==> config.mk <==
export PLATFORM = ihp-sg13g2
export DESIGN_NAME = w5300_socket_n_bus_responder
export DESIGN_NICKNAME = d
export VERILOG_FILES = /design/src/rtl/w5300_socket_n_bus_responder.sv
export SDC_FILE = /design/constraint.sdc
export NUM_CORES = 1
export LEC_CHECK = 0
export ABC_AREA = 1
export BUFFER_PORTS_ARGS = -buffer_cell sg13g2_buf_2
export CAP_MARGIN = 20
export CORE_MARGIN = 18
export CORE_UTILIZATION = 65
export DETAILED_ROUTE_END_ITERATION = 10
export HOLD_SLACK_MARGIN = 0.06
export MAX_ROUTING_LAYER = Metal4
export PLACE_DENSITY = 0.87
export RECOVER_POWER = 50
export SLEW_MARGIN = 20
export SYNTH_ARGS = -nofsm -noshare
export SYNTH_HDL_FRONTEND = slang
export SYNTH_SLANG_ARGS = --single-unit
export TNS_END_PERCENT = 20
==> constraint.sdc <==
create_clock -name clk -period 7.48 [get_ports clk]
set_input_delay 1.496 -clock clk [delete_from_list [all_inputs] [get_ports clk]]
set_output_delay 1.496 -clock clk [all_outputs]
set_load 0.01 [all_outputs]
==> src/rtl/w5300_socket_n_bus_responder.sv <==
// W5300 host-bus slave emulating one Socket N register block (UDP subset).
// RX words are injected and TX words observed through side ports for loopback bring-up.
module w5300_socket_n_bus_responder #(
    parameter int unsigned N        = 0,
    parameter int unsigned TX_BYTES = 8192,
    parameter int unsigned RX_WORDS = 16,
    parameter int unsigned CMD_LAT  = 4
) (
    input  logic        clk,
    input  logic        rst_n,
    input  logic [9:0]  addr,
    input  logic        cs_n,
    input  logic        rd_n,
    input  logic        wr_n,
    input  logic [15:0] wdata,
    output logic [15:0] rdata,
    output logic        rdata_oe,
    output logic        int_n,
    input  logic        rx_inj_valid,
    output logic        rx_inj_ready,
    input  logic [15:0] rx_inj_data,
    output logic        tx_mon_valid,
    output logic [15:0] tx_mon_data,
    output logic        tx_sent,
    output logic [16:0] tx_sent_bytes,
    output logic        ovf_err
);

    localparam int unsigned SW = 17;
    localparam int unsigned PW = (RX_WORDS > 1) ? $clog2(RX_WORDS) : 1;
    localparam int unsigned CW = $clog2(RX_WORDS + 1);
    localparam int unsigned LW = (CMD_LAT > 1) ? $clog2(CMD_LAT) : 1;
    localparam logic [9:0]  BASE = 10'(32'h200 + 32'h040 * N);

    localparam logic [5:0] OFF_MR     = 6'h00;
    localparam logic [5:0] OFF_CR     = 6'h02;
    localparam logic [5:0] OFF_IMR    = 6'h04;
    localparam logic [5:0] OFF_IR     = 6'h06;
    localparam logic [5:0] OFF_SSR    = 6'h08;
    localparam logic [5:0] OFF_PORTR  = 6'h0A;
    localparam logic [5:0] OFF_DPORTR = 6'h12;
    localparam logic [5:0] OFF_DIPR0  = 6'h14;
    localparam logic [5:0] OFF_DIPR2  = 6'h16;
    localparam logic [5:0] OFF_MSSR   = 6'h18;
    localparam logic [5:0] OFF_WRSR0  = 6'h20;
    localparam logic [5:0] OFF_WRSR2  = 6'h22;
    localparam logic [5:0] OFF_FSR0   = 6'h24;
    localparam logic [5:0] OFF_FSR2   = 6'h26;
    localparam logic [5:0] OFF_RSR0   = 6'h28;
    localparam logic [5:0] OFF_RSR2   = 6'h2A;
    localparam logic [5:0] OFF_TXF    = 6'h2E;
    localparam logic [5:0] OFF_RXF    = 6'h30;

    localparam logic [15:0] CMD_OPEN  = 16'h0001;
    localparam logic [15:0] CMD_CLOSE = 16'h0010;
    localparam logic [15:0] CMD_SEND  = 16'h0020;
    localparam logic [15:0] CMD_RECV  = 16'h0040;
    localparam logic [7:0]  SSR_UDP   = 8'h22;

    typedef enum logic [1:0] {ST_IDLE, ST_BUSY, ST_DONE} state_e;

    state_e          state_q;
    logic [LW-1:0]   lat_q;
    logic [15:0]     cmd_q;
    logic            wr_n_q, rd_n_q;

    logic [15:0]     mr_q, mr_d, imr_q, imr_d, ir_q, ir_d;
    logic [15:0]     portr_q, portr_d, dportr_q, dportr_d;
    logic [15:0]     dipr0_q, dipr0_d, dipr2_q, dipr2_d, mssr_q, mssr_d;
    logic [7:0]      ssr_q, ssr_d;
    logic [SW-1:0]   wrsr_q, wrsr_d, fsr_q, fsr_d, rsr_q, rsr_d;
    logic [SW-1:0]   pend_q, pend_d, popped_q, popped_d;
    logic [15:0]     fifo_mem [RX_WORDS];
    logic [PW-1:0]   wp_q, wp_d, rp_q, rp_d;
    logic [CW-1:0]   cnt_q, cnt_d;
    logic            pop_arm_q, pop_arm_d;
    logic            ready_q, ready_d, int_n_q, int_n_d, ovf_q, ovf_d;
    logic            txv_q, txv_d, sent_q, sent_d, oe_q, oe_d;
    logic [15:0]     txd_q, txd_d, rdata_q, rdata_d, rd_mux;
    logic [SW-1:0]   sent_bytes_q, sent_bytes_d;

    logic [5:0] off;
    logic       hit, wr_commit, rd_act, rd_fall, rd_rise;
    logic       done, ssr_udp, do_open, do_close, do_send, do_recv;
    logic       inj_ok, pop, tx_wr;

    assign off       = addr[5:0];
    assign hit       = !cs_n && (addr[9:6] == BASE[9:6]);
    assign wr_commit = hit && wr_n && !wr_n_q;
    assign rd_act    = hit && !rd_n;
    assign rd_fall   = rd_act && rd_n_q;
    assign rd_rise   = rd_n && !rd_n_q;

    assign done      = (state_q == ST_DONE);
    assign ssr_udp   = (ssr_q == SSR_UDP);
    assign do_open   = done && (cmd_q == CMD_OPEN);
    assign do_close  = done && (cmd_q == CMD_CLOSE);
    assign do_send   = done && (cmd_q == CMD_SEND) && ssr_udp;
    assign do_recv   = done && (cmd_q == CMD_RECV) && ssr_udp;
    assign inj_ok    = rx_inj_valid && ready_q && ssr_udp && !do_close;
    assign pop       = rd_rise && pop_arm_q && (cnt_q != '0);
    assign tx_wr     = wr_commit && (off == OFF_TXF);

    // Command sequencer: a command sits in CR for CMD_LAT cycles, then takes effect in DONE
    always_ff @(posedge clk or negedge rst_n) begin
        if (!rst_n) begin
            state_q <= ST_IDLE;
            lat_q   <= '0;
            cmd_q   <= '0;
        end else begin
            case (state_q)
                ST_IDLE: if (wr_commit && off == OFF_CR && wdata != 16'h0000) begin
                    state_q <= ST_BUSY;
                    cmd_q   <= wdata;
                    lat_q   <= '0;
                end
                ST_BUSY: begin
                    if (lat_q == LW'(CMD_LAT - 1)) state_q <= ST_DONE;
                    else                           lat_q   <= lat_q + LW'(1);
                end
                ST_DONE: state_q <= ST_IDLE;
                default: state_q <= ST_IDLE;
            endcase
        end
    end

    always_comb begin
        rd_mux = 16'h0000;
        case (off)
            OFF_MR:     rd_mux = mr_q;
            OFF_CR:     rd_mux = (state_q == ST_BUSY) ? cmd_q : 16'h0000;
            OFF_IMR:    rd_mux = imr_q;
            OFF_IR:     rd_mux = ir_q;
            OFF_SSR:    rd_mux = {8'h00, ssr_q};
            OFF_PORTR:  rd_mux = portr_q;
            OFF_DPORTR: rd_mux = dportr_q;
            OFF_DIPR0:  rd_mux = dipr0_q;
            OFF_DIPR2:  rd_mux = dipr2_q;
            OFF_MSSR:   rd_mux = mssr_q;
            OFF_WRSR0:  rd_mux = {15'h0000, wrsr_q[16]};
            OFF_WRSR2:  rd_mux = wrsr_q[15:0];
            OFF_FSR0:   rd_mux = {15'h0000, fsr_q[16]};
            OFF_FSR2:   rd_mux = fsr_q[15:0];
            OFF_RSR0:   rd_mux = {15'h0000, rsr_q[16]};
            OFF_RSR2:   rd_mux = rsr_q[15:0];
            OFF_RXF:    rd_mux = (cnt_q != '0) ? fifo_mem[rp_q] : 16'h0000;
            default:    rd_mux = 16'h0000;
        endcase
    end

    always_comb begin
        mr_d = mr_q;   imr_d = imr_q;   portr_d = portr_q;   dportr_d = dportr_q;
        dipr0_d = dipr0_q;   dipr2_d = dipr2_q;   mssr_d = mssr_q;   ssr_d = ssr_q;
        wrsr_d = wrsr_q;   fsr_d = fsr_q;   pend_d = pend_q;
        wp_d = wp_q;   rp_d = rp_q;   cnt_d = cnt_q;   pop_arm_d = pop_arm_q;
        ovf_d = ovf_q;   txv_d = 1'b0;   txd_d = txd_q;
        sent_d = 1'b0;   sent_bytes_d = sent_bytes_q;
        rdata_d = rd_act ? rd_mux : 16'h0000;
        oe_d    = rd_act;

        if (wr_commit) begin
            case (off)
                OFF_MR:     mr_d            = wdata;
                OFF_IMR:    imr_d           = wdata;
                OFF_PORTR:  portr_d         = wdata;
                OFF_DPORTR: dportr_d        = wdata;
                OFF_DIPR0:  dipr0_d         = wdata;
                OFF_DIPR2:  dipr2_d         = wdata;
                OFF_MSSR:   mssr_d          = wdata;
                OFF_WRSR0:  wrsr_d[16]      = wdata[0];
                OFF_WRSR2:  wrsr_d[15:0]    = wdata;
                default: ;
            endcase
        end

        // Interrupt set has priority over a coincident write-one-to-clear
        ir_d = (ir_q & ~((wr_commit && off == OFF_IR) ? wdata : 16'h0000))
             | {7'h00, do_send, 1'b0, inj_ok, 6'h00};

        if (do_open && mr_q[3:0] == 4'h2) ssr_d = SSR_UDP;
        if (do_close)                     ssr_d = 8'h00;

        if (do_send) begin
            sent_d       = 1'b1;
            sent_bytes_d = wrsr_q;
            if (wrsr_q > pend_q) ovf_d = 1'b1;
        end
        if (do_send || do_close) begin
            pend_d = '0;
            fsr_d  = SW'(TX_BYTES);
        end
        if (tx_wr) begin
            if (fsr_d >= SW'(2)) begin
                txv_d  = 1'b1;
                txd_d  = wdata;
                pend_d = pend_d + SW'(2);
                fsr_d  = fsr_d - SW'(2);
            end else begin
                ovf_d  = 1'b1;
            end
        end

        if (rd_fall)      pop_arm_d = (off == OFF_RXF) && (cnt_q != '0);
        else if (rd_rise) pop_arm_d = 1'b0;

        if (inj_ok) wp_d = wp_q + PW'(1);
        if (pop)    rp_d = rp_q + PW'(1);
        case ({inj_ok, pop})
            2'b10:   cnt_d = cnt_q + CW'(1);
            2'b01:   cnt_d = cnt_q - CW'(1);
            default: cnt_d = cnt_q;
        endcase

        // RSR only shrinks on RECV, by the bytes the host has popped since the previous RECV
        rsr_d    = rsr_q + (inj_ok ? SW'(2) : SW'(0)) - (do_recv ? popped_q : SW'(0));
        popped_d = (do_recv ? SW'(0) : popped_q) + (pop ? SW'(2) : SW'(0));

        if (do_close) begin
            wp_d = '0;   rp_d = '0;   cnt_d = '0;
            rsr_d = '0;   popped_d = '0;   pop_arm_d = 1'b0;
        end

        ready_d = (cnt_d != CW'(RX_WORDS));
        int_n_d = ~|(ir_d & imr_d);
    end

    always_ff @(posedge clk) begin
        if (inj_ok) fifo_mem[wp_q] <= rx_inj_data;
    end

    always_ff @(posedge clk or negedge rst_n) begin
        if (!rst_n) begin
            wr_n_q <= 1'b1;   rd_n_q <= 1'b1;
            mr_q <= '0;   imr_q <= '0;   ir_q <= '0;   ssr_q <= '0;
            portr_q <= '0;   dportr_q <= '0;   dipr0_q <= '0;   dipr2_q <= '0;   mssr_q <= '0;
            wrsr_q <= '0;   fsr_q <= SW'(TX_BYTES);   rsr_q <= '0;
            pend_q <= '0;   popped_q <= '0;
            wp_q <= '0;   rp_q <= '0;   cnt_q <= '0;   pop_arm_q <= 1'b0;
            ready_q <= 1'b1;   int_n_q <= 1'b1;   ovf_q <= 1'b0;
            txv_q <= 1'b0;   txd_q <= '0;   sent_q <= 1'b0;   sent_bytes_q <= '0;
            rdata_q <= '0;   oe_q <= 1'b0;
        end else begin
            wr_n_q <= wr_n;   rd_n_q <= rd_n;
            mr_q <= mr_d;   imr_q <= imr_d;   ir_q <= ir_d;   ssr_q <= ssr_d;
            portr_q <= portr_d;   dportr_q <= dportr_d;
            dipr0_q <= dipr0_d;   dipr2_q <= dipr2_d;   mssr_q <= mssr_d;
            wrsr_q <= wrsr_d;   fsr_q <= fsr_d;   rsr_q <= rsr_d;
            pend_q <= pend_d;   popped_q <= popped_d;
            wp_q <= wp_d;   rp_q <= rp_d;   cnt_q <= cnt_d;   pop_arm_q <= pop_arm_d;
            ready_q <= ready_d;   int_n_q <= int_n_d;   ovf_q <= ovf_d;
            txv_q <= txv_d;   txd_q <= txd_d;   sent_q <= sent_d;   sent_bytes_q <= sent_bytes_d;
            rdata_q <= rdata_d;   oe_q <= oe_d;
        end
    end

    assign rdata         = rdata_q;
    assign rdata_oe      = oe_q;
    assign int_n         = int_n_q;
    assign rx_inj_ready  = ready_q;
    assign tx_mon_valid  = txv_q;
    assign tx_mon_data   = txd_q;
    assign tx_sent       = sent_q;
    assign tx_sent_bytes = sent_bytes_q;
    assign ovf_err       = ovf_q;

endmodule

==> ihp-sg13g2_excerpts/config.mk <==
# Excerpt of ihp-sg13g2/config.mk
# A value set with ?= is a default, which the design's own settings replace.
export DONT_USE_CELLS += \
sg13g2_lgcp_1 \
sg13g2_sighold \
sg13g2_slgcp_1 \
sg13g2_dfrbp_2
export CORE_MARGIN ?= 17.5
export PLACE_DENSITY ?= 0.65
export MIN_ROUTING_LAYER    ?= Metal2
export MAX_ROUTING_LAYER    ?= Metal5
==> ihp-sg13g2_excerpts/tech.lef <==
# Excerpt of ihp-sg13g2/lef/sg13g2_tech.lef
LAYER Metal1
  TYPE ROUTING ;
  DIRECTION HORIZONTAL ;
  PITCH 0.42 ;
  WIDTH 0.16 ;
END Metal1
LAYER Metal2
  TYPE ROUTING ;
  DIRECTION VERTICAL ;
  PITCH 0.48 ;
  WIDTH 0.20 ;
END Metal2
LAYER Metal3
  TYPE ROUTING ;
  DIRECTION HORIZONTAL ;
  PITCH 0.42 ;
  WIDTH 0.20 ;
END Metal3
LAYER Metal4
  TYPE ROUTING ;
  DIRECTION VERTICAL ;
  PITCH 0.48 ;
  WIDTH 0.20 ;
END Metal4
LAYER Metal5
  TYPE ROUTING ;
  DIRECTION HORIZONTAL ;
  PITCH 0.42 ;
  WIDTH 0.20 ;
END Metal5
# Excerpt of ihp-sg13g2/lef/sg13g2_stdcell.lef
SITE CoreSite
  CLASS CORE ;
  SIZE 0.48 BY 3.78 ;
END CoreSite
==> ihp-sg13g2_excerpts/setRC.tcl <==
# Excerpt of ihp-sg13g2/setRC.tcl
# Resistance in kohm and capacitance in pF, per um of wire. Final timing uses extracted values instead.
set_layer_rc -layer Metal2 -resistance 2.53519E-03 -capacitance 1.69121E-04
set_layer_rc -layer Metal3 -resistance 1.54329E-03 -capacitance 1.82832E-04
set_layer_rc -layer Metal4 -resistance 6.31424E-04 -capacitance 1.66454E-04
set_layer_rc -layer Metal5 -resistance 6.84051E-04 -capacitance 8.57431E-05
set_wire_rc -signal -resistance 2.07259E-03 -capacitance 1.73072E-04
set_wire_rc -clock -resistance 2.48603E-03 -capacitance 1.44812E-04
==> ihp-sg13g2_excerpts/cells.lib <==
/* Excerpt of the cell library that the flow read, with its values unchanged. Cells: for some kinds
   of gate, the type with the most total area after synthesis of run 1. It also covers part of the
   worst setup path after synthesis of run 1. Some of that path's arcs have their delay table, with
   only the index points near the path's slews and loads. Everything else is left out. */
/* ihp-sg13g2/lib/sg13g2_stdcell_typ_1p20V_25C.lib */
library (sg13g2_stdcell_typ_1p20V_25C) {
  delay_model : table_lookup;
  capacitive_load_unit (1,pf);
  leakage_power_unit : "1pW";
  time_unit : "1ns";
  voltage_unit : "1V";
  nom_temperature : 25;
  nom_voltage : 1.2;
  operating_conditions (sg13g2_stdcell_typ_1p20V_25C) {
    process : 1;
    temperature : 25;
    voltage : 1.2;
  }
  lu_table_template (TIMING_DELAY_7x7ds1) {
    variable_1 : input_net_transition;
    variable_2 : total_output_net_capacitance;
  }
  cell (sg13g2_and2_1) {
    area : 9.072;
    pin (X) {
      direction : "output";
      function : "(A*B)";
      max_capacitance : 0.3;
      timing () {
        related_pin : "A";
        timing_sense : positive_unate;
        timing_type : combinational;
        cell_rise (TIMING_DELAY_7x7ds1) {
          index_1 ("0.0186, 0.0966, 0.174");
          index_2 ("0.001, 0.0234");
          values ( \
            "0.0662975, 0.135082", \
            "0.0984872, 0.168245", \
            "0.119611, 0.190195" \
          );
        }
      }
    }
    pin (A) {
      direction : "input";
      capacitance : 0.00254256;
    }
    pin (B) {
      direction : "input";
      capacitance : 0.00253612;
    }
  }
  cell (sg13g2_buf_4) {
    area : 14.5152;
    pin (X) {
      direction : "output";
      function : "A";
      max_capacitance : 1.2;
      timing () {
        related_pin : "A";
        timing_sense : positive_unate;
        timing_type : combinational;
        cell_fall (TIMING_DELAY_7x7ds1) {
          index_1 ("0.0186, 0.0966");
          index_2 ("0.001, 0.0936, 0.156");
          values ( \
            "0.0624446, 0.126646, 0.162059", \
            "0.0998451, 0.165055, 0.200625" \
          );
        }
      }
    }
    pin (A) {
      direction : "input";
      capacitance : 0.00370215;
    }
  }
  cell (sg13g2_dfrbpq_1) {
    area : 48.9888;
    cell_leakage_power : 510.516;
    pin (Q) {
      direction : "output";
      function : "IQ";
      max_capacitance : 0.3;
    }
    pin (CLK) {
      direction : "input";
      capacitance : 0.00276968;
    }
    pin (D) {
      direction : "input";
      capacitance : 0.00141962;
    }
    pin (RESET_B) {
      direction : "input";
      capacitance : 0.00508666;
    }
    ff (IQ,IQN) {
      clear : "RESET_B'";
      clocked_on : "CLK";
      next_state : "D";
    }
  }
  cell (sg13g2_nand2_1) {
    area : 7.2576;
    cell_leakage_power : 81.2456;
    pin (Y) {
      direction : "output";
      function : "!(A*B)";
      max_capacitance : 0.3;
    }
    pin (A) {
      direction : "input";
      capacitance : 0.00288593;
    }
    pin (B) {
      direction : "input";
      capacitance : 0.00297812;
    }
  }
  cell (sg13g2_nand2_2) {
    area : 10.8864;
    pin (Y) {
      direction : "output";
      function : "!(A*B)";
      max_capacitance : 0.6;
      timing () {
        related_pin : "A";
        timing_sense : negative_unate;
        timing_type : combinational;
        cell_fall (TIMING_DELAY_7x7ds1) {
          index_1 ("0.0186, 0.0966, 0.174");
          index_2 ("0.001, 0.0468");
          values ( \
            "0.027759, 0.128487", \
            "0.0486642, 0.169885", \
            "0.0604594, 0.205843" \
          );
        }
      }
    }
    pin (A) {
      direction : "input";
      capacitance : 0.00559162;
    }
    pin (B) {
      direction : "input";
      capacitance : 0.00571313;
    }
  }
  cell (sg13g2_nand3b_1) {
    area : 12.7008;
    pin (Y) {
      direction : "output";
      function : "!(!A_N*B*C)";
      max_capacitance : 0.3;
      timing () {
        related_pin : "A_N";
        timing_sense : positive_unate;
        timing_type : combinational;
        cell_fall (TIMING_DELAY_7x7ds1) {
          index_1 ("0.0186, 0.0966, 0.174");
          index_2 ("0.001, 0.0234, 0.039");
          values ( \
            "0.0761481, 0.214057, 0.307378", \
            "0.107709, 0.245637, 0.339225", \
            "0.127132, 0.265134, 0.35891" \
          );
        }
      }
    }
    pin (A_N) {
      direction : "input";
      capacitance : 0.00222256;
    }
    pin (B) {
      direction : "input";
      capacitance : 0.00297309;
    }
    pin (C) {
      direction : "input";
      capacitance : 0.00298984;
    }
  }
  cell (sg13g2_nor3_1) {
    area : 9.072;
    pin (Y) {
      direction : "output";
      function : "!(A+B+C)";
      max_capacitance : 0.3;
      timing () {
        related_pin : "C";
        timing_sense : negative_unate;
        timing_type : combinational;
        cell_rise (TIMING_DELAY_7x7ds1) {
          index_1 ("0.0186, 0.0966");
          index_2 ("0.001, 0.0234");
          values ( \
            "0.05497, 0.255903", \
            "0.079928, 0.28532" \
          );
        }
      }
    }
    pin (A) {
      direction : "input";
      capacitance : 0.00301098;
    }
    pin (B) {
      direction : "input";
      capacitance : 0.00302226;
    }
    pin (C) {
      direction : "input";
      capacitance : 0.00289876;
    }
  }
  cell (sg13g2_nor3_2) {
    area : 16.3296;
    pin (Y) {
      direction : "output";
      function : "!(A+B+C)";
      max_capacitance : 0.6;
      timing () {
        related_pin : "B";
        timing_sense : negative_unate;
        timing_type : combinational;
        cell_rise (TIMING_DELAY_7x7ds1) {
          index_1 ("0.0186, 0.0966");
          index_2 ("0.001, 0.0468");
          values ( \
            "0.0646975, 0.269395", \
            "0.0892436, 0.298488" \
          );
        }
      }
      timing () {
        related_pin : "C";
        timing_sense : negative_unate;
        timing_type : combinational;
        cell_fall (TIMING_DELAY_7x7ds1) {
          index_1 ("0.0186, 0.0966");
          index_2 ("0.001, 0.0468");
          values ( \
            "0.0219158, 0.0750388", \
            "0.0433905, 0.121461" \
          );
        }
      }
    }
    pin (A) {
      direction : "input";
      capacitance : 0.00575969;
    }
    pin (B) {
      direction : "input";
      capacitance : 0.0057518;
    }
    pin (C) {
      direction : "input";
      capacitance : 0.00557185;
    }
  }
  cell (sg13g2_o21ai_1) {
    area : 9.072;
    cell_leakage_power : 126.64;
    pin (Y) {
      direction : "output";
      function : "!((A1+A2)*B1)";
      max_capacitance : 0.3;
    }
    pin (A1) {
      direction : "input";
      capacitance : 0.00337155;
    }
    pin (A2) {
      direction : "input";
      capacitance : 0.0033406;
    }
    pin (B1) {
      direction : "input";
      capacitance : 0.00320963;
    }
  }
}
# Word-level counts from Yosys, hierarchy flattened
# Memory sizes are Yosys's and may differ from the RTL's.
# Cells that the tools add are included.
# word_totals
reg_bits,312
latch_bits,0
ram_bits,256
mem_bits_ro,0
inputBits,48
output_inout_bits,55
wordCells,180
mem_count,1
# memory_table
memory,words,word_bits,read_ports,rd_ports_with_merged_regs,wr,line_no,rtl
fifo_mem,16,16,1,0,1,73,logic [15:0] fifo_mem [RX_WORDS];
# op_classes
n_addsub,10
multipliers,0
div_mod_pow,0
magnitude_cmp,2
eq_ne,33
n_shift,0
mux,45
bitwise,4
n_reduce_logical,52
# ops
cell,n
16-bit case mux with 17 select lines,1
17-bit two-way mux,10
16-bit two-way mux,6
6-bit == test (second input constant),8
17-bit by 2-bit adder with 17-bit output,2
16-bit bitwise AND,2
6-bit by 5-bit == test with 1-bit output (second input constant),4
1-bit logical AND,23
2-bit AND reduction,11
17-bit by 2-bit adder with 17-bit output (second input constant),1
17-bit by 2-bit >= comparator with 1-bit output (second input constant),1
17-bit greater-than comparator,1
17-bit subtractor,1
17-bit by 2-bit subtractor with 17-bit output (second input constant),1
16-bit by 1-bit == test with 1-bit output (second input constant),1
16-bit by 5-bit == test with 1-bit output (second input constant),1
16-bit by 6-bit == test with 1-bit output (second input constant),1
16-bit by 7-bit == test with 1-bit output (second input constant),1
4-bit two-way mux,4
8-bit two-way mux,2
16-bit NOT,1
16-bit by 9-bit bitwise OR with 16-bit output,1
16-bit nonzero test,1
16-bit OR reduction,1
27 further kinds,60

# Longest topological paths before layout
# Gate-level depths: netlist of run 1.
# logic_depth
depth_word,12
ltp_mapped,28

# Least setup slack after synthesis of run 1
# No wires, ideal clock.
# synth_timing
path_type,input port to flip-flop
startpoint,input rd_n
endpoint,register popped_q[16]
setup_ns,0.125
t_arrival_ns,3.255
required_time_ns,7.355
path_slack_ns,4.100
cell_stages,20
path_buffers,1
path_cell_list,nand2_1 -> nand3b_1 -> buf_4 -> nor3_2 -> nand2_2 -> nor3_2 -> nand2_2 -> nor3_2 -> nand2_2 -> nor3_2 -> nand2_2 -> nor3_2 -> nand2_2 -> nor3_2 -> nand2_2 -> nor3_2 -> nand2_2 -> nor3_1 -> and2_1 -> nor3_2
# synth_via
elab_chain_cells,6
# synth_lines
item,line_no,rtl
"start, declared",13,"input logic rd_n,"
1-bit logical AND,92,assign rd_rise = rd_n && !rd_n_q;
1-bit logical AND (2 in series),101,assign pop = rd_rise && pop_arm_q && (cnt_q != '0);
2-bit two-way mux,216,popped_d = (do_recv ? SW'(0) : popped_q) + (pop ? SW'(2) : SW'(0));
17-bit by 2-bit adder with 17-bit output,216,
17-bit two-way mux,218,if (do_close) begin
named net popped_d[16],72,"logic [SW-1:0] pend_q, pend_d, popped_q, popped_d;"
"end signal, assigned",248,pend_q <= pend_d; popped_q <= popped_d;
"end, declared",72,
# The timed path passes the listed nets, and every way through them passes these cells.
# A chain may end at the register's enable or synchronous reset.

# Final worst setup path of run 1
# layout_timing
startpoint,register cmd_q[12]
endpoint,register txd_q[13] (netlist: tx_mon_data[13])
# layout_via
elab_chain_cells,7
elab_cells_between_ends,9
cone_classes,order compare: 1; eq/ne: 2; mux: 1; reduce/logical: 5
# layout_lines
item,line_no,rtl
"start, declared",64,logic [15:0] cmd_q;
"start signal, assigned",114,cmd_q <= wdata;
16-bit by 6-bit == test with 1-bit output,98,assign do_send = done && (cmd_q == CMD_SEND) && ssr_udp;
1-bit logical AND (2 in series),98,
1-bit logical OR (*),188,if (do_send || do_close) begin
17-bit two-way mux (*),188,
17-bit by 2-bit >= comparator with 1-bit output (*),193,if (fsr_d >= SW'(2)) begin
2-bit AND reduction (no line) (*),n/a,
"end signal, assigned",251,txv_q <= txv_d; txd_q <= txd_d; sent_q <= sent_d; sent_bytes_q <= sent_bytes_d;
"end, declared",79,"logic [15:0] txd_q, txd_d, rdata_q, rdata_d, rd_mux;"
# Mark *: on every way between the ends. The rest lies on a longest branch, timed or not.

# Cells and area after synthesis of run 1, for the excerpt's cell types
# synth_cell_usage
cell,n,area_um2
dfrbpq_1,559,27384.7
nand2_1,567,4115.1
o21ai_1,442,4009.8
nor3_1,42,381.0
nor3_2,14,228.6
nand2_2,13,141.5
nand3b_1,7,88.9
buf_4,6,87.1
and2_1,6,54.4
types not in the excerpt (27),1521,12404.8
total,3177,48896.0

# Slew, load and delay along the worst setup path after synthesis of run 1
# No wires, ideal clock.
# synth_path_start
path_type,input port to flip-flop
input_arrival_ns,1.4960
# synth_path_arcs
cell,pins,edge_in_out,in_slew_ns,fanout,load_pF,cell_delay_ns
nand2_1,A -> Y,rise -> fall,0.0000,2,0.0051,0.0410
nand3b_1,A_N -> Y,fall -> fall,0.0424,1,0.0036,0.1014
buf_4,A -> X,fall -> fall,0.0589,5,0.0173,0.0932
nor3_2,B -> Y,fall -> rise,0.0295,3,0.0116,0.1157
nand2_2,A -> Y,rise -> fall,0.1096,2,0.0082,0.0704
nor3_2,C -> Y,fall -> rise,0.0523,3,0.0116,0.1051
nand2_2,A -> Y,rise -> fall,0.1124,2,0.0082,0.0710
nor3_2,C -> Y,fall -> rise,0.0528,3,0.0116,0.1053
nand2_2,A -> Y,rise -> fall,0.1124,2,0.0082,0.0710
nor3_2,C -> Y,fall -> rise,0.0528,3,0.0116,0.1053
nand2_2,A -> Y,rise -> fall,0.1124,2,0.0082,0.0710
nor3_2,C -> Y,fall -> rise,0.0528,3,0.0116,0.1053
nand2_2,A -> Y,rise -> fall,0.1124,2,0.0082,0.0710
nor3_2,C -> Y,fall -> rise,0.0528,3,0.0116,0.1053
nand2_2,A -> Y,rise -> fall,0.1124,2,0.0082,0.0710
nor3_2,C -> Y,fall -> rise,0.0528,3,0.0116,0.1053
nand2_2,A -> Y,rise -> fall,0.1124,2,0.0056,0.0638
nor3_1,C -> Y,fall -> rise,0.0459,3,0.0085,0.1316
and2_1,A -> X,rise -> rise,0.1471,1,0.0057,0.1272
nor3_2,C -> Y,rise -> fall,0.0411,1,0.0014,0.0287
# synth_path_end
t_arrival_ns,3.2551
required_time_ns,7.3548
path_slack_ns,4.0996

==> metrics.md, run 1 <==
| Metric | Value |
|---|---|
| Yosys top cell by area | `dfrbpq_1` |
| Status | `finished with violations` |
| Worst setup EP type | `flop` |
| Final setup vio count | `0` |
| Cts hold-fix bufs | `0` |
| Crit-path slowest cell | `nor2b_1` |
| Synth Warn # | `1` |
| Gr usage total | `20.8%` |
| Metal4 Routed Length | `13,900 um` |
| Final Cycle Share | `52.1%` |
| Cell mode on critical path | `nor2_1` |
| Static leakage | `around 1.6 uW` |
| Synthesis-to-finish area growth | `14.6%` |
| CTS buffer count | `87` |
| Max-fanout violation count | `1` |
| IO Pins | `~100` |
| Setup TNS Final | `0 ns` |
| H-tree levels | `4` |
| Max-slew violations | `0` |
| Die Area | `96,300 um2` |
| Die width | `310 um` |
| CTS max path bufs | `3` |
| Antenna Cells | `0` |
| Clock root buffer | `buf_8` |
| Syn_area_per_cell | `15.4 um2` |
| Skew final | `0.00624 ns` |
| Iteration-0 DRC Markers | `2,421` |
| Clk sinks | `about 560` |
| Postcts setup bufs | `0` |
| CTS tree | `done` |
| Failing checks | `max-fanout violations` |
| Clock latency on the worst-skew pair | `0.41 ns` |
| Number of routed nets with antenna violations | `0` |
| Routed Metal3 length | `44,000 um` |
| Synthesized instance count | `3,177` |
| Initial core utilization | `65.7%` |
| Post-CTS sizing | `0` |
| Tmin final | `3.90 ns` |
| Final Hold Vio Count | `0` |
| Slew headroom | `70.6%` |
| Rows | `72` |
| CP Cell Sequence | `nor2_1, nand2_1, nor2_1, nand2_1, nor2b_1, nor2_1, buf_1, nand2_1, nand3_1, nor2_1, nand3_1, nor3_1, nor2_1, inv_1, buf_1, buf_1, buf_1, nand2_1, o21ai_1` |
| Most common cell after layout, fill and taps aside | `nand2_1` |
| CP Launch Type | `flop` |
| Synth area leaders | `dfrbpq_1 (56%), nand2_1 (8.4%), o21ai_1 (8.2%)` |
| Vias | `about 25k` |
| Register area share after synthesis | `56.0%` |
| Final wirelength | `113,000 um` |
| RSZ-0062 raised after global routing | `false` |
| Final Net Count | `around 3.7k` |
| Hold Path Class | `reg2reg` |
| Max-cap check violation count | `0` |
| CP top delay family | `simple AND/OR/NAND/NOR gates` |
| Global-route wire length before repair | `approximately 170,000 um` |
| DR vias/cell | `around 6.8` |
| Critical Path RT | `7.75 ns` |
| WL/cell | `roughly 30 um` |
| Most frequent cells in the layout | `nand2_1 (570), dfrbpq_1 (559), o21ai_1 (442)` |
| Final instance area | `56,000 um2` |
| Distinct cells, synth | `36` |
| Area fraction of the dominant cell type after synthesis | `56.0%` |
| Layout cell share with drive strength beyond 1 | `4.62%` |
| Max stage delay on crit path | `0.51 ns` |
| Crit path DAT | `between 4 and 5 ns` |
| Vias in the first global route | `23.9k` |
| Post-Syn Area | `48,900 um2` |
| Total chip power | `7190 uW` |
| Clk slew on worst S/H paths | `0.02 ns` |
| Core Region | `about 74,000 um2` |
| Area after DPL | `~52,000 um2` |
| Crit Path Max Fanout | `8` |
| Dpl hpwl | `83,800 um` |
| WP buf/inv | `5` |
| P per Cell Area | `128 nW/um2` |
| DR DRC count | `0` |
| Worst VDD drop | `0.00543 V` |
| Fillers | `2,974` |
| Worst-Margin Slew | `0.736 ns` |
| Seq cells post-synth | `559` |
| Metal2 wire length | `54,900 um` |
| Well tap count | `0` |
| Initial antenna violation count | `0` |
| Critical path class | `reg2reg` |
| Pre-antenna DRT Iters | `6` |
| Fmax | `0.257 GHz` |
| Die height | `310 um` |
| Routability cong. | `0.678` |
| Port-buffer cells | `102` |
| Overflow after GRT | `0` |
| Largest net degree at the start of global routing | `17` |
==> sequential cells by signal (all words and copies together), names as in the netlist, 2 cells and up <==
register and cells:
lat_q 2, tx_sent_bytes 17, cmd_q 16, fsr_q 17, rp_q 4, wrsr_q 17, imr_q 16, rdata 16
tx_mon_data 16, dipr2_q 16, state_q 2, pend_q 16, cnt_q 5, ir_q 16, popped_q 16, dportr_q 16
fifo_mem 256, portr_q 16, wp_q 4, mssr_q 16, mr_q 16, rsr_q 17, dipr0_q 16
==> worst reg2reg max path, stage by stage, from the launching register on <==
cell and delay [ns]:
dfrbpq_1 0.22, nor2_1 0.10, nand2_1 0.07, nor2_1 0.24
nand2_1 0.20, nor2b_1 0.51, nor2_1 0.35, buf_1 0.21
nand2_1 0.11, nand3_1 0.10, nor2_1 0.11, nand3_1 0.13
nor3_1 0.31, nor2_1 0.19, inv_1 0.21, buf_1 0.19
buf_1 0.18, buf_1 0.20, nand2_1 0.09, o21ai_1 0.06
==> stage by stage <==
| stage | utilization (%) | hold WS, ns | instances | setup WS, ns |
|---|---|---|---|---|
| after floorplan | - | 0.254 | 3432 | 4.10 |
| after global placement | 69.6 | 0.273 | 3580 | 3.45 |
| after detailed placement | 69.6 | 0.278 | 3580 | 3.28 |
| after CTS | 75.5 | 0.281 | 3678 | 3.68 |
| after global routing | 75.3 | 0.295 | 3678 | 3.26 |
| final | 75.3 | 0.285 | 3678 | 3.58 |
==> cells in the mapped netlist (all sizes together) <==
cell type and number:
and3 6, nand3b 7, nor2b 42, and2 6, inv 350, a21o 8
tiehi 1, nor2 276, dfrbpq 559, nand3 93, mux2 4, xor2 6
nand2b 20, or2 1, nand2 580, nor3 56, and4 3, buf 243
o21ai 442, nand4 35, a21oi 286, nor4 14, a22oi 102, xnor2 19
a221oi 18
==> logic make-up (layout without fill, tap and decap cells) <==
family                 after synthesis  in the layout  synth area share, %
flip-flops                         559            559                 56.0
multiplexers                         4              4                0.148
AO/OA/AOI/OAI                      856            856                 16.5
XOR/XNOR                            25             25                0.742
other                                1            256               0.0148
buffers and inverters              593            839                 7.90
AND/OR/NAND/NOR                   1139           1139                 18.7
==> layer usage <==
| metal | part of all wire, % | vias up | track usage (%) |
|---|---|---|---|
| Metal3 | 39 | 1790 | 20.6 |
| Metal2 | 49 | 11667 | 39.1 |
| Metal4 | 12 | 0 | 2.72 |
| Metal1 | - | 11623 | - |
| Metal5 | 0 | - | - |
==> layout make-up <==
| cell class | instances | area, um2 | area share (%) |
|---|---|---|---|
| tie cells | 256 | 1860 | 3.31 |
| multi-input cells | 2024 | 17600 | 31.4 |
| repair buffers | 391 | 2910 | 5.20 |
| clock buffers | 97 | 4380 | 7.81 |
| clock inverters | 1 | 5.44 | 0.00971 |
| inverters | 350 | 1930 | 3.44 |
| flip-flops and latches | 559 | 27400 | 48.9 |
==> worst paths after layout <==
path / end / from / slack (ns) / depth (start not counted)
worst max-delay path: tx_mon_data[13]$_DFFE_PN0P_ / cmd_q[12]$_DFFE_PN0P_ / 3.58 / 19
worst min-delay path: ir_q[13]$_DFF_PN0_ / ir_q[13]$_DFF_PN0_ / 0.29 / 2
worst max register to register: tx_mon_data[13]$_DFFE_PN0P_ / cmd_q[12]$_DFFE_PN0P_ / 3.58 / 19
worst min register to register: ir_q[13]$_DFF_PN0_ / ir_q[13]$_DFF_PN0_ / 0.29 / 2
max in group asynchronous: rdata[2]$_DFF_PN0_ / rst_n / 4.39 / 8
min in group asynchronous: tx_mon_data[8]$_DFFE_PN0P_ / rst_n / 1.35 / 1
==> power by group <==
group / total, uW / switching, uW / internal [uW]
clock network: 2800 / 923 / 1870
registers: 4020 / 25.0 / 4000
logic: 368 / 247 / 121
total: 7190 / 1190 / 5990
No activity file was read; power rests on OpenSTA's default activity.
==> inputs of run 2 (changes only) <==
--- a/config.mk
+++ b/config.mk
@@ -5,15 +5,15 @@
 export SDC_FILE = /design/constraint.sdc
 export NUM_CORES = 1
 export LEC_CHECK = 0
-export ABC_AREA = 1
+export ABC_AREA = 0
 export BUFFER_PORTS_ARGS = -buffer_cell sg13g2_buf_2
 export CAP_MARGIN = 20
 export CORE_MARGIN = 18
-export CORE_UTILIZATION = 65
+export CORE_UTILIZATION = 55
 export DETAILED_ROUTE_END_ITERATION = 10
 export HOLD_SLACK_MARGIN = 0.06
 export MAX_ROUTING_LAYER = Metal4
-export PLACE_DENSITY = 0.87
+export PLACE_DENSITY = 0.78
 export RECOVER_POWER = 50
 export SLEW_MARGIN = 20
 export SYNTH_ARGS = -nofsm -noshare
==> constraint.sdc (replaced) <==
create_clock -name clk -period 3.4 [get_ports clk]
set_input_delay 0.68 -clock clk [delete_from_list [all_inputs] [get_ports clk]]
set_output_delay 0.68 -clock clk [all_outputs]
set_load 0.01 [all_outputs]
==> metrics.md, run 2 <==
| Metric | Value |
|---|---|
| Routability cong. | `0.632 (-6.7%)` |
| Final Cycle Share | `84.5% (+32 points)` |
| Int Pwr | `13,500 uW (+130%)` |
| Pre-antenna DRT Iters | `5 (-1)` |
| P per Cell Area | `284 nW/um2 (+120%)` |
| Critical path launch point | `cmd_q[9]$_DFFE_PN0P_` |
| FF-to-FF path depth | `10 (-9)` |
| Overflow after GRT | `0 (unchanged)` |
| CTS tree | `done` |
| Initial core utilization | `55.3% (-10 points)` |
| Min-delay src | `fsr_q[0]$_DFF_PN0_` |
| Die width | `340 um (+9.5%)` |
| CTS buffer count | `87 (unchanged)` |
| Max-slew violations | `0 (unchanged)` |
| Final wirelength | `107,000 um (-4.9%)` |
| Iteration-0 DRC Markers | `1,461 (-40%)` |
| Post-Syn Area | `50,800 um2 (+3.8%)` |
| Initial antenna violation count | `0 (unchanged)` |
| Largest net degree at the start of global routing | `17 (unchanged)` |
| Crit Path Max Fanout | `8 (unchanged)` |
| Cts hold-fix bufs | `0 (unchanged)` |
| Rows | `80 (+11%)` |
| Critical path class | `reg2reg` |
| Fmax | `0.348 GHz (+36%)` |
| Synth Warn # | `1 (unchanged)` |
| Tmin final | `2.87 ns (-1.02 ns)` |
| Post-Place Cells | `2,806 (-22%)` |
| Switch Pwr | `2800 uW (+130%)` |
| FF-to-FF End | `tx_mon_data[1]$_DFFE_PN0P_` |
| Max-cap check violation count | `0 (unchanged)` |
| Synthesis-to-finish area growth | `13.1%` |
| Worst r2r src | `cmd_q[9]$_DFFE_PN0P_` |
| Final instance area | `57,400 um2 (+2.5%)` |
| Max reg flops | `256 (unchanged)` |
| Area fraction of the dominant cell type after synthesis | `54.0% (-2.0 points)` |
| Syn_area_per_cell | `20.5 um2 (+33%)` |
| Dominant cell by count in the synthesized netlist | `dfrbpq_1` |
| DR vias/cell | `6.97 (+2.2%)` |
| Critical Path RT | `3.62 ns (-4.13 ns)` |
| Worst VDD drop | `0.0146 V (+170%)` |
| Die height | `340 um (+9.5%)` |
| DR DRC count | `0 (unchanged)` |
| Failing checks | `max-fanout violations` |
| Sw frac | `17.1% (+0.53 points)` |
| Reg with most FFs | `fifo_mem` |
| Setup TNS Final | `0 ns (unchanged)` |
| Core Region | `91,700 um2 (+23%)` |
| Crit path DAT | `3.09 ns (-1.08 ns)` |
| Final setup vio count | `0 (unchanged)` |
| WL/cell | `36.9 um (+20%)` |
| Seq cells post-synth | `559 (unchanged)` |
| Slew headroom | `76.2% (+5.6 points)` |
| Gr usage total | `16.5% (-4.3 points)` |
| Max-fanout violation count | `1 (unchanged)` |
| Worst-Margin Slew | `0.596 ns (-0.141 ns)` |
| Worst Hold Path EP | `fsr_q[0]$_DFF_PN0_` |
| Worst setup EP type | `flop` |
| Flop pwr share | `55.6% (-0.4 points)` |
| Global-route wire length before repair | `161,000 um (-7.4%)` |
| Non-Filler Instances | `2,904 (-21%)` |
| Clock power frac | `37.9% (-1.0 points)` |
| Post-synth top cells | `dfrbpq_1 (559), mux2_1 (450), buf_1 (257)` |
| Antenna Cells | `0 (unchanged)` |
| Number of routed nets with antenna violations | `0 (unchanged)` |
| Static leakage | `2.54 uW (+64%)` |
| Clock latency on the worst-skew pair | `0.34 ns (-0.07 ns)` |
| Worst Hold Depth | `1 (-1)` |
| RSZ-0062 raised after global routing | `false` |
| Vias in the first global route | `20.9k (-13%)` |
| Register area share after synthesis | `54.0% (-2.0 points)` |
| Hold Path Class | `reg2reg` |
| Post-CTS sizing | `0 (unchanged)` |
| Synth area leaders | `dfrbpq_1 (54%), mux2_1 (16%), mux4_1 (4.4%)` |
| Die Area | `115,000 um2 (+20%)` |
| Fillers | `4,249 (+43%)` |
| Clk sinks | `559 (unchanged)` |
| Clk slew on worst S/H paths | `0.02 ns (about the same)` |
| Most common cell after layout, fill and taps aside | `dfrbpq_1` |
| Clock root buffer | `buf_16` |
| Yosys top cell by area | `dfrbpq_1` |
| H-tree levels | `4 (unchanged)` |
| R2R setup slack | `0.53 ns (-3.06 ns)` |
| CP Launch Type | `flop` |
| Logic pwr share | `6.5% (+1.4 points)` |
| Synthesized instance count | `2,473 (-22%)` |
| Postcts setup bufs | `0 (unchanged)` |
| Vias | `20.2k (-19%)` |
| Area after DPL | `53,100 um2 (+2.5%)` |
| Final Hold Vio Count | `0 (unchanged)` |
| Dpl hpwl | `82,100 um (-2.0%)` |
| Most frequent cells in the layout | `dfrbpq_1 (559), mux2_1 (450), buf_1 (325)` |
| Commonest register cell after synthesis | `dfrbpq_1` |
| Status | `finished with violations` |
| Skew final | `0.0124 ns (+0.00612 ns)` |
| Port-buffer cells | `102 (unchanged)` |
| Distinct cells, synth | `38 (+5.6%)` |
| Well tap count | `0 (unchanged)` |
| Final hold slack | `0.282 ns (-0.00343 ns)` |
| Final Net Count | `2,943 (-21%)` |
| CTS max path bufs | `3 (unchanged)` |
| Total chip power | `16,300 uW (+130%)` |
| IO Pins | `103 (unchanged)` |
| Layout cell share with drive strength beyond 1 | `5.85% (+1.2 points)` |
-- run 2: cell count changes after synthesis, moves of 28 or more --
cell	previous run	this run
buf_1	224	257
o21ai_1	442	93
nor2_1	267	151
xnor2_1	19	53
a21oi_1	285	102
xor2_1	6	35
mux2_1	4	450
nand2_1	567	116
inv_1	343	64
mux4_1	0	58
buf_2	6	34
-- run 2: stage by stage --
| stage | util, % | setup slack (ns) |
|---|---|---|
| finish | 62.6 | 0.526 |
| global route | 62.6 | 0.324 |
| CTS | 62.7 | 0.702 |
| detailed placement | 57.9 | 0.437 |
| global placement | 57.9 | 0.487 |
| floorplan | - | 0.993 |
-- run 2: layer usage --
| metal | up-vias | GRT usage (%) | wire [um] |
|---|---|---|---|
| Metal3 | 841 | 19.1 | 47700 |
| Metal2 | 9611 | 28.7 | 53100 |
| Metal1 | 9790 | - | - |
| Metal4 | 0 | 0.888 | 6510 |
| Metal5 | - | - | 0 |
-- run 2: worst max-delay path by stage --
stage / endpoint / cells after the start
global placement: pend_q[16]$_DFF_PN0_ / 12
global route: pend_q[16]$_DFF_PN0_ / 11
finish: tx_mon_data[1]$_DFFE_PN0P_ / 10
floorplan: pend_q[16]$_DFF_PN0_ / 14
CTS: pend_q[16]$_DFF_PN0_ / 11
detailed placement: pend_q[16]$_DFF_PN0_ / 12
-- run 2: cell type report --
cell class | count | area (um2) | share of cell area, %
Sequential cell | 559 | 27400 | 47.7
Inverter | 64 | 348 | 0.607
Multi-Input combinational cell | 1541 | 20500 | 35.7
Tie cell | 256 | 1860 | 3.24
Clock buffer | 97 | 4400 | 7.66
Clock inverter | 1 | 5.44 | 0.00948
Timing Repair Buffer | 386 | 2910 | 5.07
-- run 2: cells by family after synthesis --
kind of cell	synth area share, %
AOI/OAI and AO/OA	6.53
muxes	20.4
other	0.0143
DFF	54.0
buffers and inverters	5.58
and+or+nand+nor	11.0
xor gates and xnor gates	2.52
-- run 2: power by group through the flow --
stage,sequential (uW),clock (uW),combinational [uW]
after floorplan,9080,0,804
after global placement,9140,0,1000
after detailed placement,9150,0,1040
after CTS,9080,6180,1040
after global routing,9080,6410,1170
final,9080,6180,1070
-- run 2: worst max-delay path: stages, from the launching register on --
cell and delay [ns]:
dfrbpq_1 0.19, nor4_1 0.35, nand3_1 0.35, nor4_2 0.42, buf_2 0.25, or2_1 0.19
nor3_1 0.09, nor2_1 0.35, buf_2 0.25, buf_2 0.14, mux2_1 0.17
